===== src/rtl/mem_port_arbiter.sv =====
// Purpose : shares one memory port between fetch and the memory stage. Data wins unless fetch is starved.
// Latency : the grant is combinational in IDLE. rvalid is routed combinationally from mem_rvalid.
// Backpress: mem_ready=0 holds the selected request without a grant. Only one transaction is in flight.
// Optional : define MEM_ARB_PERF_EN to add the perf_conflict_cnt and perf_starve_cnt counters.
module mem_port_arbiter #(
    parameter int ADDR_W       = 32,
    parameter int DATA_W       = 32,
    parameter int STARVE_LIMIT = 4
) (
    input  logic                clk,
    input  logic                reset,
    input  logic                if_req,
    input  logic [ADDR_W-1:0]   if_addr,
    output logic                if_gnt,
    output logic                if_rvalid,
    output logic [DATA_W-1:0]   if_rdata,
    input  logic                d_req,
    input  logic                d_we,
    input  logic [DATA_W/8-1:0] d_be,
    input  logic [ADDR_W-1:0]   d_addr,
    input  logic [DATA_W-1:0]   d_wdata,
    output logic                d_gnt,
    output logic                d_rvalid,
    output logic [DATA_W-1:0]   d_rdata,
    output logic                mem_req,
    output logic                mem_we,
    output logic [DATA_W/8-1:0] mem_be,
    output logic [ADDR_W-1:0]   mem_addr,
    output logic [DATA_W-1:0]   mem_wdata,
    input  logic                mem_ready,
    input  logic                mem_rvalid,
    input  logic [DATA_W-1:0]   mem_rdata,
    output logic                stall_if,
    output logic                stall_mem
`ifdef MEM_ARB_PERF_EN
    ,
    output logic [31:0]         perf_conflict_cnt,
    output logic [31:0]         perf_starve_cnt
`endif
);

    localparam logic [3:0] LIMIT = 4'(STARVE_LIMIT);

    typedef enum logic {S_IDLE, S_WAIT} state_t;
    typedef enum logic [1:0] {OWN_NONE, OWN_IF, OWN_D} owner_t;

    state_t     state, state_nxt;
    owner_t     owner, owner_nxt;
    logic       owner_store, owner_store_nxt;
    logic [3:0] starve_cnt;
    logic       starved;

    // Fetch has waited through STARVE_LIMIT data grants and must win the next arbitration.
    assign starved = (starve_cnt == LIMIT);

    // Arbitration, port muxing and response routing. Everything is held at 0 while reset is low.
    always_comb begin
        state_nxt       = state;
        owner_nxt       = owner;
        owner_store_nxt = owner_store;
        mem_req         = 1'b0;
        mem_we          = 1'b0;
        mem_be          = '0;
        mem_addr        = '0;
        mem_wdata       = '0;
        if_gnt          = 1'b0;
        d_gnt           = 1'b0;
        if_rvalid       = 1'b0;
        if_rdata        = '0;
        d_rvalid        = 1'b0;
        d_rdata         = '0;
        if (reset) begin
            case (state)
                S_IDLE: begin
                    if (if_req && (starved || !d_req)) begin
                        // A fetch is a plain word read. Byte enables stay 0 because mem_we=0.
                        mem_req  = 1'b1;
                        mem_addr = if_addr;
                        if (mem_ready) begin
                            if_gnt          = 1'b1;
                            owner_nxt       = OWN_IF;
                            owner_store_nxt = 1'b0;
                            state_nxt       = S_WAIT;
                        end
                    end else if (d_req) begin
                        mem_req   = 1'b1;
                        mem_we    = d_we;
                        mem_be    = d_be;
                        mem_addr  = d_addr;
                        mem_wdata = d_wdata;
                        if (mem_ready) begin
                            d_gnt           = 1'b1;
                            owner_nxt       = OWN_D;
                            owner_store_nxt = d_we;
                            state_nxt       = S_WAIT;
                        end
                    end
                end
                S_WAIT: begin
                    if (mem_rvalid) begin
                        state_nxt = S_IDLE;
                        owner_nxt = OWN_NONE;
                        case (owner)
                            OWN_IF: begin
                                if_rvalid = 1'b1;
                                if_rdata  = mem_rdata;
                            end
                            OWN_D: begin
                                d_rvalid = 1'b1;
                                d_rdata  = owner_store ? '0 : mem_rdata;
                            end
                            default: ;
                        endcase
                    end
                end
                default: state_nxt = S_IDLE;
            endcase
        end
    end

    assign stall_if  = if_req & ~if_rvalid;
    assign stall_mem = d_req & ~d_rvalid;

    // State and owner registers. A reset drops any outstanding response.
    always_ff @(posedge clk) begin
        if (!reset) begin
            state       <= S_IDLE;
            owner       <= OWN_NONE;
            owner_store <= 1'b0;
        end else begin
            state       <= state_nxt;
            owner       <= owner_nxt;
            owner_store <= owner_store_nxt;
        end
    end

    // Count the data grants made while fetch waits. Clear when fetch is served or goes away.
    always_ff @(posedge clk) begin
        if (!reset) begin
            starve_cnt <= '0;
        end else if (!if_req || if_gnt) begin
            starve_cnt <= '0;
        end else if (d_gnt && (starve_cnt < LIMIT)) begin
            starve_cnt <= starve_cnt + 4'd1;
        end
    end

`ifdef MEM_ARB_PERF_EN
    // Count IDLE cycles with both requesters active, and fetch grants forced by starvation.
    always_ff @(posedge clk) begin
        if (!reset) begin
            perf_conflict_cnt <= '0;
            perf_starve_cnt   <= '0;
        end else begin
            if ((state == S_IDLE) && if_req && d_req)
                perf_conflict_cnt <= perf_conflict_cnt + 32'd1;
            if (if_gnt && d_req && starved)
                perf_starve_cnt <= perf_starve_cnt + 32'd1;
        end
    end
`endif

endmodule


===== config.mk =====
export PLATFORM = ihp-sg13g2
export DESIGN_NAME = mem_port_arbiter
export DESIGN_NICKNAME = d
export VERILOG_FILES = /design/src/rtl/mem_port_arbiter.sv
export SDC_FILE = /design/constraint.sdc
export NUM_CORES = 1
export LEC_CHECK = 0
export BUFFER_PORTS_ARGS = -buffer_cell sg13g2_buf_1
export CORE_ASPECT_RATIO = 0.9
export CORE_MARGIN = 22
export CORE_UTILIZATION = 34
export DETAILED_ROUTE_END_ITERATION = 8
export PLACE_DENSITY = 0.83
export RECOVER_POWER = 50
export SLEW_MARGIN = 30
export SYNTH_ARGS = -nofsm -noshare
export SYNTH_HDL_FRONTEND = slang
export SYNTH_SLANG_ARGS = --single-unit

===== constraint.sdc =====
create_clock -name clk -period 1.35 [get_ports clk]
set_clock_uncertainty 0.15 [all_clocks]
set_input_delay 0.27 -clock clk [delete_from_list [all_inputs] [get_ports clk]]
set_output_delay 0.27 -clock clk [all_outputs]
set_load 0.01 [all_outputs]

==> flow_metrics.py, run 1 <==
metrics = {
    "sta": {
        "hold_ws_ns": 0.1800,
        "setup-violations-final": 137,
        "setup_ws_ns": -0.1970,
        "rsz0062_at_grt": "yes",
        "period_share_pct": 114.6,
        "slew_violations": 0,
        "min_period_ns": 1.547,
        "worst_slew_pin_slew_ns": 0.2812,
        "tns_ns": -17.98,
        "clock.fmax_mhz": 646.4,
        "drv_fanout": 0,
        "hold_viol": 0,
        "max_slew_margin_pct": 88.78,
    },
    "clock_tree": {
        "cts_tree": "built",
        "path_clk_slew_ns": 0.04,
        "numCtsBuffers": 3,
        "clock_path_buffers": 2,
        "h-tree-depth": 1,
        "cts_root_buffer": "buf_4",
        "clk_latency_ns": 0.16,
        "cts.sinks": 8,
    },
    "logic_synthesis": {
        "synth_area_leaders": "and2_1 (31%), dfrbpq_1 (13%), nand4_1 (13%)",
        "ys.warnings.count": 1,
        "syn-cell-area_mm2": 0.003030,
        "ys_ff_latch": 8,
        "yosys.area.top_type_share_pct": 30.54,
        "synth_cell_types": 26,
        "syn_avg_cell_area_um2": 10.63,
        "synth_top_area_cell": "and2_1",
        "synth_ff_type": "dfrbpq_1",
        "ys_seq_area_share_pct": 12.93,
        "synth_cells": 285,
    },
    "placement": {
        "portBuffers": 278,
        "dp_hpwl_um": 15980,
        "gp_congestion": 0.6753,
        "place_area_mm2": 0.005541,
    },
    "power": {
        "total_power_w": 0.0009988,
        "irDropWorstVdd_uv": 3076,
        "p_int_w": 0.0006797,
        "p_comb_share_pct": 52.7,
        "p_switching_w": 0.0003189,
        "seqPwrFrac_pct": 33.3,
        "p_sw_share_pct": 31.93,
        "p_leak_nw": 207.7,
        "power_density_mw_per_mm2": 149.4,
        "p_clk_share_pct": 14.0,
    },
    "final_layout": {
        "fillers": 346,
        "drive_above_1_share_pct": 33.70,
        "final_common_cell": "buf_1",
        "n_antenna_cell": 0,
        "final_cell_mix": "buf_1 (166), buf_2 (140), and2_1 (97)",
        "nets": 770,
        "area_delta_synth_final_pct": 120.6,
        "final_area_mm2": 0.006684,
    },
    "detailed_routing": {
        "viasPerCell": 5.878,
        "wl_metal3_um": 10340,
        "routedWlPerCell_um": 34.80,
        "via_count": 3697,
        "antenna_left": 0,
        "first_pass_iters": 5,
        "drc": 0,
        "first_iter_violations": 406,
        "drt_wl_total_um": 21890,
        "wl_metal4_um": 2191,
        "wl_metal2_um": 9359,
    },
    "outcome": {
        "failed_checks": "negative setup slack",
        "outcome": "finished with violations",
    },
    "floorplan": {
        "dieArea_mm2": 0.01917,
        "rows": 23,
        "start_util_pct": 35.08,
        "dieHeight_um": 133.6,
        "die_w_um": 143.5,
        "taps": 0,
        "coreArea_mm2": 0.008638,
        "pin_count": 279,
    },
    "setup_path": {
        "cp-start-kind": "flop",
        "worstPathArrival_ns": 1.13,
        "path_cells": "nor2b_2 -> nand3_1 -> buf_2 -> buf_8 -> buf_8 -> nand4_1 -> o21ai_1 -> buf_2",
        "crit_family": "buffers and inverters",
        "critPathMaxFanout": 6,
        "endpoint_kind": "output port",
        "critPathBufInv": 4,
        "crit_type": "flop to output port",
        "worst_path_max_delay_cell": "dfrbpq_1",
        "required_ns": 0.93,
        "slowest_delay_ns": 0.18,
    },
    "global_route": {
        "track_usage_pct": 13.28,
        "grt_overflow": 0,
        "grt_pass1_vias": 3271,
        "antenna_found_initial": 0,
        "grt_max_degree": 9,
        "grt_pass1_wl_um": 27190,
    },
    "run": {
        "drv_cap": 0,
    },
    "worst_hold_path": {
        "hold_class": "flop to flop",
    },
}
-- worst reg2reg max path: stages (launching register included) --
cell      delay [ns]
dfrbpq_1        0.19
buf_1           0.11
nor2b_1         0.24
o21ai_1         0.18
and4_1          0.14
a21o_1          0.10
-- routing by layer --
metal   global-route usage, %  vias up  share of wire, %
Metal1                      -     1650                 -
Metal2                  31.55     1725                43
Metal3                  21.39      322                47
Metal4                  1.443        0                10
Metal5                      0        -                 0
-- timing repair --
| item | in CTS | in global routing |
|---|---|---|
| hold buffers | 0 | 0 |
| hold endpoints to repair | 0 | 0 |
| cloned | 0 | 0 |
| endpoints found under the setup margin | 138 | 138 |
| setup buffers | 8 | 3 |
| resized for setup | 190 | 34 |
| pin swaps | 82 | 25 |
-- state kept, by name (all words and copies together) (netlist names) --
signal,count
owner,2
state,1
starve_cnt,4
owner_store,1
-- worst paths after layout --
check / startpoint / end / slack, ns / cells past startpoint
worst min register to register: owner[0] / owner[0] / 0.18 / 2
worst min-delay path: owner[0] / owner[0] / 0.18 / 2
worst max-delay path: starve_cnt[2] / mem_addr[26] / -0.20 / 8
worst max register to register: state / owner[1] / 0.12 / 5
-- area by class of cell --
class	instances	area (um2)	area share, %
Clock buffer	3	43.55	0.6515
Inverter	5	29.03	0.4343
Multi-Input combinational cell	243	2259	33.79
Sequential cell	8	391.9	5.863
Tie cell	8	58.06	0.8686
Timing Repair Buffer	362	3903	58.39
-- Yosys cell counts (3+ instances only) --
cell type  number
and2_1        102
buf_2           9
nand3_1         4
dfrbpq_1        8
a21oi_1         4
nand2_1        37
inv_1           5
nand4_1        35
nor2_1          9
buf_8           8
buf_1          10
a21o_1          3
o21ai_1        35
-- power by group through the flow --
stage                     clock (W)  combinational, W  sequential (W)
after global placement            0          0.000398        0.000336
final                      0.000140          0.000526        0.000333
after CTS                  0.000142          0.000485        0.000333
after floorplan                   0          0.000173        0.000336
after detailed placement          0          0.000412        0.000336
after global routing       0.000149          0.000559        0.000333
-- kinds of logic (layout without fill, tap and decap cells) --
| family | after synthesis | count (layout) | share of synthesized area, % |
|---|---|---|---|
| compound gates | 42 | 42 | 12.93 |
| buf+inv | 33 | 370 | 12.69 |
| flops | 8 | 8 | 12.93 |
| simple gates | 199 | 199 | 60.24 |
| xor+xnor | 2 | 2 | 0.9581 |
| other cells | 1 | 8 | 0.2395 |
-- through the flow --
step	instances	utilization [%]	setup WS (ns)
floorplan	292	-	0.01722
global placement	615	64.15	-0.1517
detailed placement	615	64.15	-0.2097
CTS	626	74.00	-0.1576
global route	629	77.38	-0.2525
finish	629	77.38	-0.1970
No activity file was read; power rests on OpenSTA's default activity.
==> run 2, diff against run 1 <==
- REMOVE_ABC_BUFFERS: not set -> 1
==> flow_metrics.py, run 2 (synthesized netlist as in run 1, its figures left out) <==
metrics = {
    "final_layout": {
        "final_cell_mix": "buf_1 (180), buf_2 (146), and2_1 (102)",
        "largest_reg_flops": 4,
        "final_area_mm2": 0.006594,
        "area_delta_synth_final_pct": 117.6,
        "drive_above_1_share_pct": 31.92,
        "largest_registers": "starve_cnt x4, owner x2",
        "fillers": 348,
        "stdcell_count": 636,
        "largest_register": "starve_cnt",
        "nets": 777,
        "final_common_cell": "buf_1",
        "n_antenna_cell": 0,
    },
    "run": {
        "drv_cap": 0,
    },
    "power": {
        "irDropWorstVdd_uv": 1186,
        "total_power_w": 0.0009815,
        "p_leak_nw": 211.0,
        "power_density_mw_per_mm2": 148.9,
    },
    "floorplan": {
        "dieHeight_um": 133.6,
        "coreArea_mm2": 0.008638,
        "start_util_pct": 35.08,
        "dieArea_mm2": 0.01917,
        "taps": 0,
        "rows": 23,
        "pin_count": 279,
        "die_w_um": 143.5,
    },
    "global_route": {
        "grt_pass1_vias": 3162,
        "antenna_found_initial": 0,
        "grt_max_degree": 9,
        "grt_overflow": 0,
        "track_usage_pct": 12.60,
        "grt_pass1_wl_um": 26110,
    },
    "detailed_routing": {
        "via_count": 3745,
        "drc": 0,
        "viasPerCell": 5.888,
        "antenna_left": 0,
        "routedWlPerCell_um": 34.30,
        "first_iter_violations": 369,
        "first_pass_iters": 4,
        "drt_wl_total_um": 21810,
    },
    "placement": {
        "gp_congestion": 0.6406,
        "place_area_mm2": 0.005494,
        "dp_hpwl_um": 15650,
        "portBuffers": 278,
        "place_inst": 616,
    },
    "setup_path": {
        "critPathBufInv": 3,
        "crit_family": "simple AND/OR/NAND/NOR gates",
        "r2r_start": "state",
        "crit_type": "flop to output port",
        "critPathMaxFanout": 8,
        "worstPathArrival_ns": 1.20,
        "required_ns": 0.93,
        "path_cells": "nor2b_2 -> nand3_1 -> and3_2 -> buf_8 -> buf_16 -> and2_1 -> buf_2",
        "cp-start-kind": "flop",
        "worst_path_max_delay_cell": "dfrbpq_1",
        "crit_start": "starve_cnt[2]",
        "endpoint_kind": "output port",
        "slowest_delay_ns": 0.20,
    },
    "sta": {
        "drv_fanout": 0,
        "hold_ws_ns": 0.1593,
        "max_slew_margin_pct": 89.35,
        "rsz0062_at_grt": "yes",
        "worst_slew_pin_slew_ns": 0.2671,
        "hold_viol": 0,
        "clock.fmax_mhz": 618.9,
        "setup_ws_ns": -0.2657,
        "slew_violations": 0,
        "setup-violations-final": 137,
        "min_period_ns": 1.616,
        "period_share_pct": 119.7,
    },
    "clock_tree": {
        "numCtsBuffers": 3,
        "holdBufCountCts": 0,
        "path_clk_slew_ns": 0.04,
        "cts.sinks": 8,
        "clk_latency_ns": 0.16,
        "cts_root_buffer": "buf_4",
        "clock_path_buffers": 2,
        "h-tree-depth": 1,
        "cts_tree": "built",
    },
    "outcome": {
        "outcome": "finished with violations",
        "failed_checks": "negative setup slack",
    },
    "worst_hold_path": {
        "hold_class": "flop to flop",
        "hold_start": "owner[0]",
    },
}
[run 2: power by group]
| part | internal, W | switching, W | total (W) |
|---|---|---|---|
| Sequential | 0.000330 | 0.00000397 | 0.000334 |
| Combinational | 0.000260 | 0.000252 | 0.000511 |
| Clock | 0.0000812 | 0.0000550 | 0.000136 |
| Total | 0.000671 | 0.000311 | 0.000981 |
[run 2: tightest hold or removal path, delay by kind of cell, from the launching register on]
family,cells,cell delay (ns)
simple gates,1,0.05
compound gates,1,0.04
flops,1,0.18
[run 2: final cells by class]
type / instances / area [um2] / area share [%]
multi-input combinational: 243 / 2261 / 34.29
tie: 8 / 58.06 / 0.8806
timing repair buffer: 369 / 3810 / 57.79
sequential: 8 / 393.7 / 5.971
inverter: 5 / 27.22 / 0.4128
clock buffer: 3 / 43.55 / 0.6604
[run 2: stage by stage]
stage          setup TNS, ns  worst slack, ns  util (%)
6_report              -28.56          -0.2657     76.33
5_1_grt               -35.84          -0.3376     76.33
4_1_cts               -16.98          -0.1725     71.29
3_5_place_dp          -18.98          -0.2253     63.60
3_3_place_gp          -12.37          -0.1389     63.60
2_1_floorplan         -49.73          -0.6655         -
[run 2: what timing repair did]
item / 4_1_cts / 5_1_grt
resized for setup: 152 / 61
setup buffers: 12 / 9
setup endpoints to repair: 137 / 139
endpoints found under the hold margin: 0 / 0
pin swaps: 66 / 6
[run 2: path summary, 6_finish.rpt]
check                      end  slack [ns]  cells after the start
hold / removal        owner[0]        0.16                      2
setup / recovery  mem_wdata[9]       -0.27                      7
setup reg to reg      owner[1]        0.12                      5
hold reg to reg       owner[0]        0.16                      2
[run 2: metal layers]
metal / up-vias / track usage [%] / wire, um
Metal4: 16 / 1.345 / 2012
Metal3: 291 / 20.05 / 10270
Metal5: - / 0 / 113
Metal1: 1661 / - / -
Metal2: 1777 / 30.28 / 9419
==> run 3, diff against run 2 <==
- BUFFER_PORTS_ARGS: -buffer_cell sg13g2_buf_1 -> not set
- CORE_UTILIZATION: 34 -> 35
- DONT_BUFFER_PORTS: not set -> 1
- PLACE_DENSITY: 0.83 -> 0.47
==> flow_metrics.py, run 3 (synthesized netlist as in run 1, its figures left out) <==
metrics = {
    "run": {
        "drv_cap": 0,
    },
    "sta": {
        "worst_slew_pin_slew_ns": 0.2514,
        "clock.fmax_mhz": 680.6,
        "slew_violations": 0,
        "period_share_pct": 108.8,
        "drv_fanout": 0,
        "min_period_ns": 1.469,
        "rsz0062_at_grt": "yes",
        "hold_viol": 0,
        "setup-violations-final": 134,
        "max_slew_margin_pct": 89.97,
        "tns_ns": -9.543,
        "setup_ws_ns": -0.1193,
    },
    "detailed_routing": {
        "via_count": 2132,
        "first_pass_iters": 4,
        "routedWlPerCell_um": 38.65,
        "antenna_left": 0,
        "drt_wl_total_um": 13300,
        "first_iter_violations": 138,
        "drc": 0,
        "viasPerCell": 6.198,
    },
    "floorplan": {
        "dieArea_mm2": 0.01879,
        "dieHeight_um": 132.3,
        "coreArea_mm2": 0.008513,
        "pin_count": 279,
        "die_w_um": 142.1,
        "taps": 0,
        "start_util_pct": 35.59,
        "rows": 23,
    },
    "clock_tree": {
        "cts.sinks": 8,
        "numCtsBuffers": 3,
        "cts_root_buffer": "buf_4",
        "path_clk_slew_ns": 0.04,
        "clock_path_buffers": 2,
        "cts_tree": "built",
        "clk_latency_ns": 0.16,
        "holdBufCountCts": 0,
        "h-tree-depth": 1,
    },
    "worst_hold_path": {
        "whs_endpoint": "starve_cnt[3]",
        "min_delay_path_depth": 2,
        "hold_class": "primary input to flop",
        "hold_start": "if_req",
    },
    "global_route": {
        "track_usage_pct": 8.621,
        "grt_pass1_vias": 1987,
        "antenna_found_initial": 0,
        "grt_max_degree": 40,
        "grt_pass1_wl_um": 17320,
        "grt_overflow": 0,
    },
    "placement": {
        "gp_congestion": 0.6935,
        "dp_hpwl_um": 11430,
        "place_inst": 317,
        "portBuffers": 0,
    },
    "final_layout": {
        "stdcell_count": 344,
        "drive_above_1_share_pct": 48.55,
        "largest_reg_flops": 4,
        "largest_registers": "starve_cnt x4, owner x2",
        "post-route-util_pct": 53.77,
        "n_antenna_cell": 0,
        "area_delta_synth_final_pct": 51.08,
        "nets": 485,
        "final_common_cell": "and2_2",
        "final_cell_mix": "and2_2 (99), nand2_1 (36), buf_8 (36)",
        "largest_register": "starve_cnt",
    },
    "power": {
        "p_comb_share_pct": 42.9,
        "p_switching_w": 0.0002168,
        "p_leak_nw": 299.6,
        "irDropWorstVdd_uv": 1874,
        "seqPwrFrac_pct": 40.6,
        "power_density_mw_per_mm2": 179.1,
        "p_sw_share_pct": 26.44,
        "p_clk_share_pct": 16.5,
        "p_int_w": 0.0006030,
    },
    "setup_path": {
        "crit_path_frequent_cell": "buf_8",
        "worstPathArrival_ns": 1.05,
        "endpoint_kind": "output port",
        "r2r_cells": 6,
        "cp-start-kind": "flop",
        "path_cells": "nor2b_2 -> a21o_1 -> nand2_2 -> buf_8 -> buf_8 -> o21ai_1",
        "ff2ff_setup_slack_ns": 0.14,
        "r2r_start": "state",
        "worst_path_max_delay_cell": "o21ai_1",
        "critPathMaxFanout": 5,
        "crit_type": "flop to output port",
        "r2r-end": "owner[1]",
        "slowest_delay_ns": 0.20,
        "required_ns": 0.93,
    },
    "outcome": {
        "failed_checks": "negative setup slack",
        "outcome": "finished with violations",
    },
}
-- run 3: timing repair --
item / CTS / global route
setup buffers: 26 / 4
gates resized for setup: 126 / 58
endpoints found under the setup margin: 128 / 139
pin swaps: 116 / 62
-- run 3: through the flow --
step                hold slack, ns  setup slack [ns]  instance area, um2  power (W)
CTS                        0.04371           -0.1217                4088  0.0007799
global placement            0.1441          -0.02015                3420  0.0005817
finish                     0.04496           -0.1193                4578  0.0008201
global route               0.05700           -0.1848                4578  0.0008585
detailed placement          0.1413          -0.05908                3420  0.0005833
floorplan                   0.1181           -0.6655                2723  0.0004804
-- run 3: routing by layer --
metal   up-vias  global-route usage, %  wire length, um
Metal5        -                      0                0
Metal4        0                      0              199
Metal3       43                  13.29             5996
Metal2     1017                  22.22             7101
Metal1     1072                      -                -
-- run 3: worst max path at each step --
stage,startpoint,to,cells after the start
after floorplan,reset,d_gnt,4
after global routing,starve_cnt[2],mem_addr[12],6
final,starve_cnt[2],mem_addr[12],6
after CTS,state,d_rdata[31],6
after global placement,starve_cnt[2],mem_addr[22],5
after detailed placement,mem_rvalid,d_rdata[1],5
-- run 3: final cells by class --
type / count / area, um2
Clock buffer: 3 / 43.55
Fill cell: 486 / 3935
Inverter: 5 / 27.22
Multi-Input combinational cell: 243 / 2442
Sequential cell: 8 / 393.7
Tie cell: 8 / 58.06
Timing Repair Buffer: 77 / 1613
-- run 3: power by group through the flow --
stage / Sequential (W) / Combinational [W] / Clock, W
3_5_place_dp: 0.000336 / 0.000247 / 0
6_report: 0.000333 / 0.000352 / 0.000135
2_1_floorplan: 0.000336 / 0.000145 / 0
4_1_cts: 0.000333 / 0.000305 / 0.000142
5_1_grt: 0.000333 / 0.000375 / 0.000150
3_3_place_gp: 0.000336 / 0.000245 / 0
-- run 3: worst max-delay path: cells and delay by family, from the launching register on --
family / cells / cell delay [ns]
AO/OA/AOI/OAI: 2 / 0.33
buffers and inverters: 2 / 0.19
flip-flops: 1 / 0.18
AND/OR/NAND/NOR: 2 / 0.19
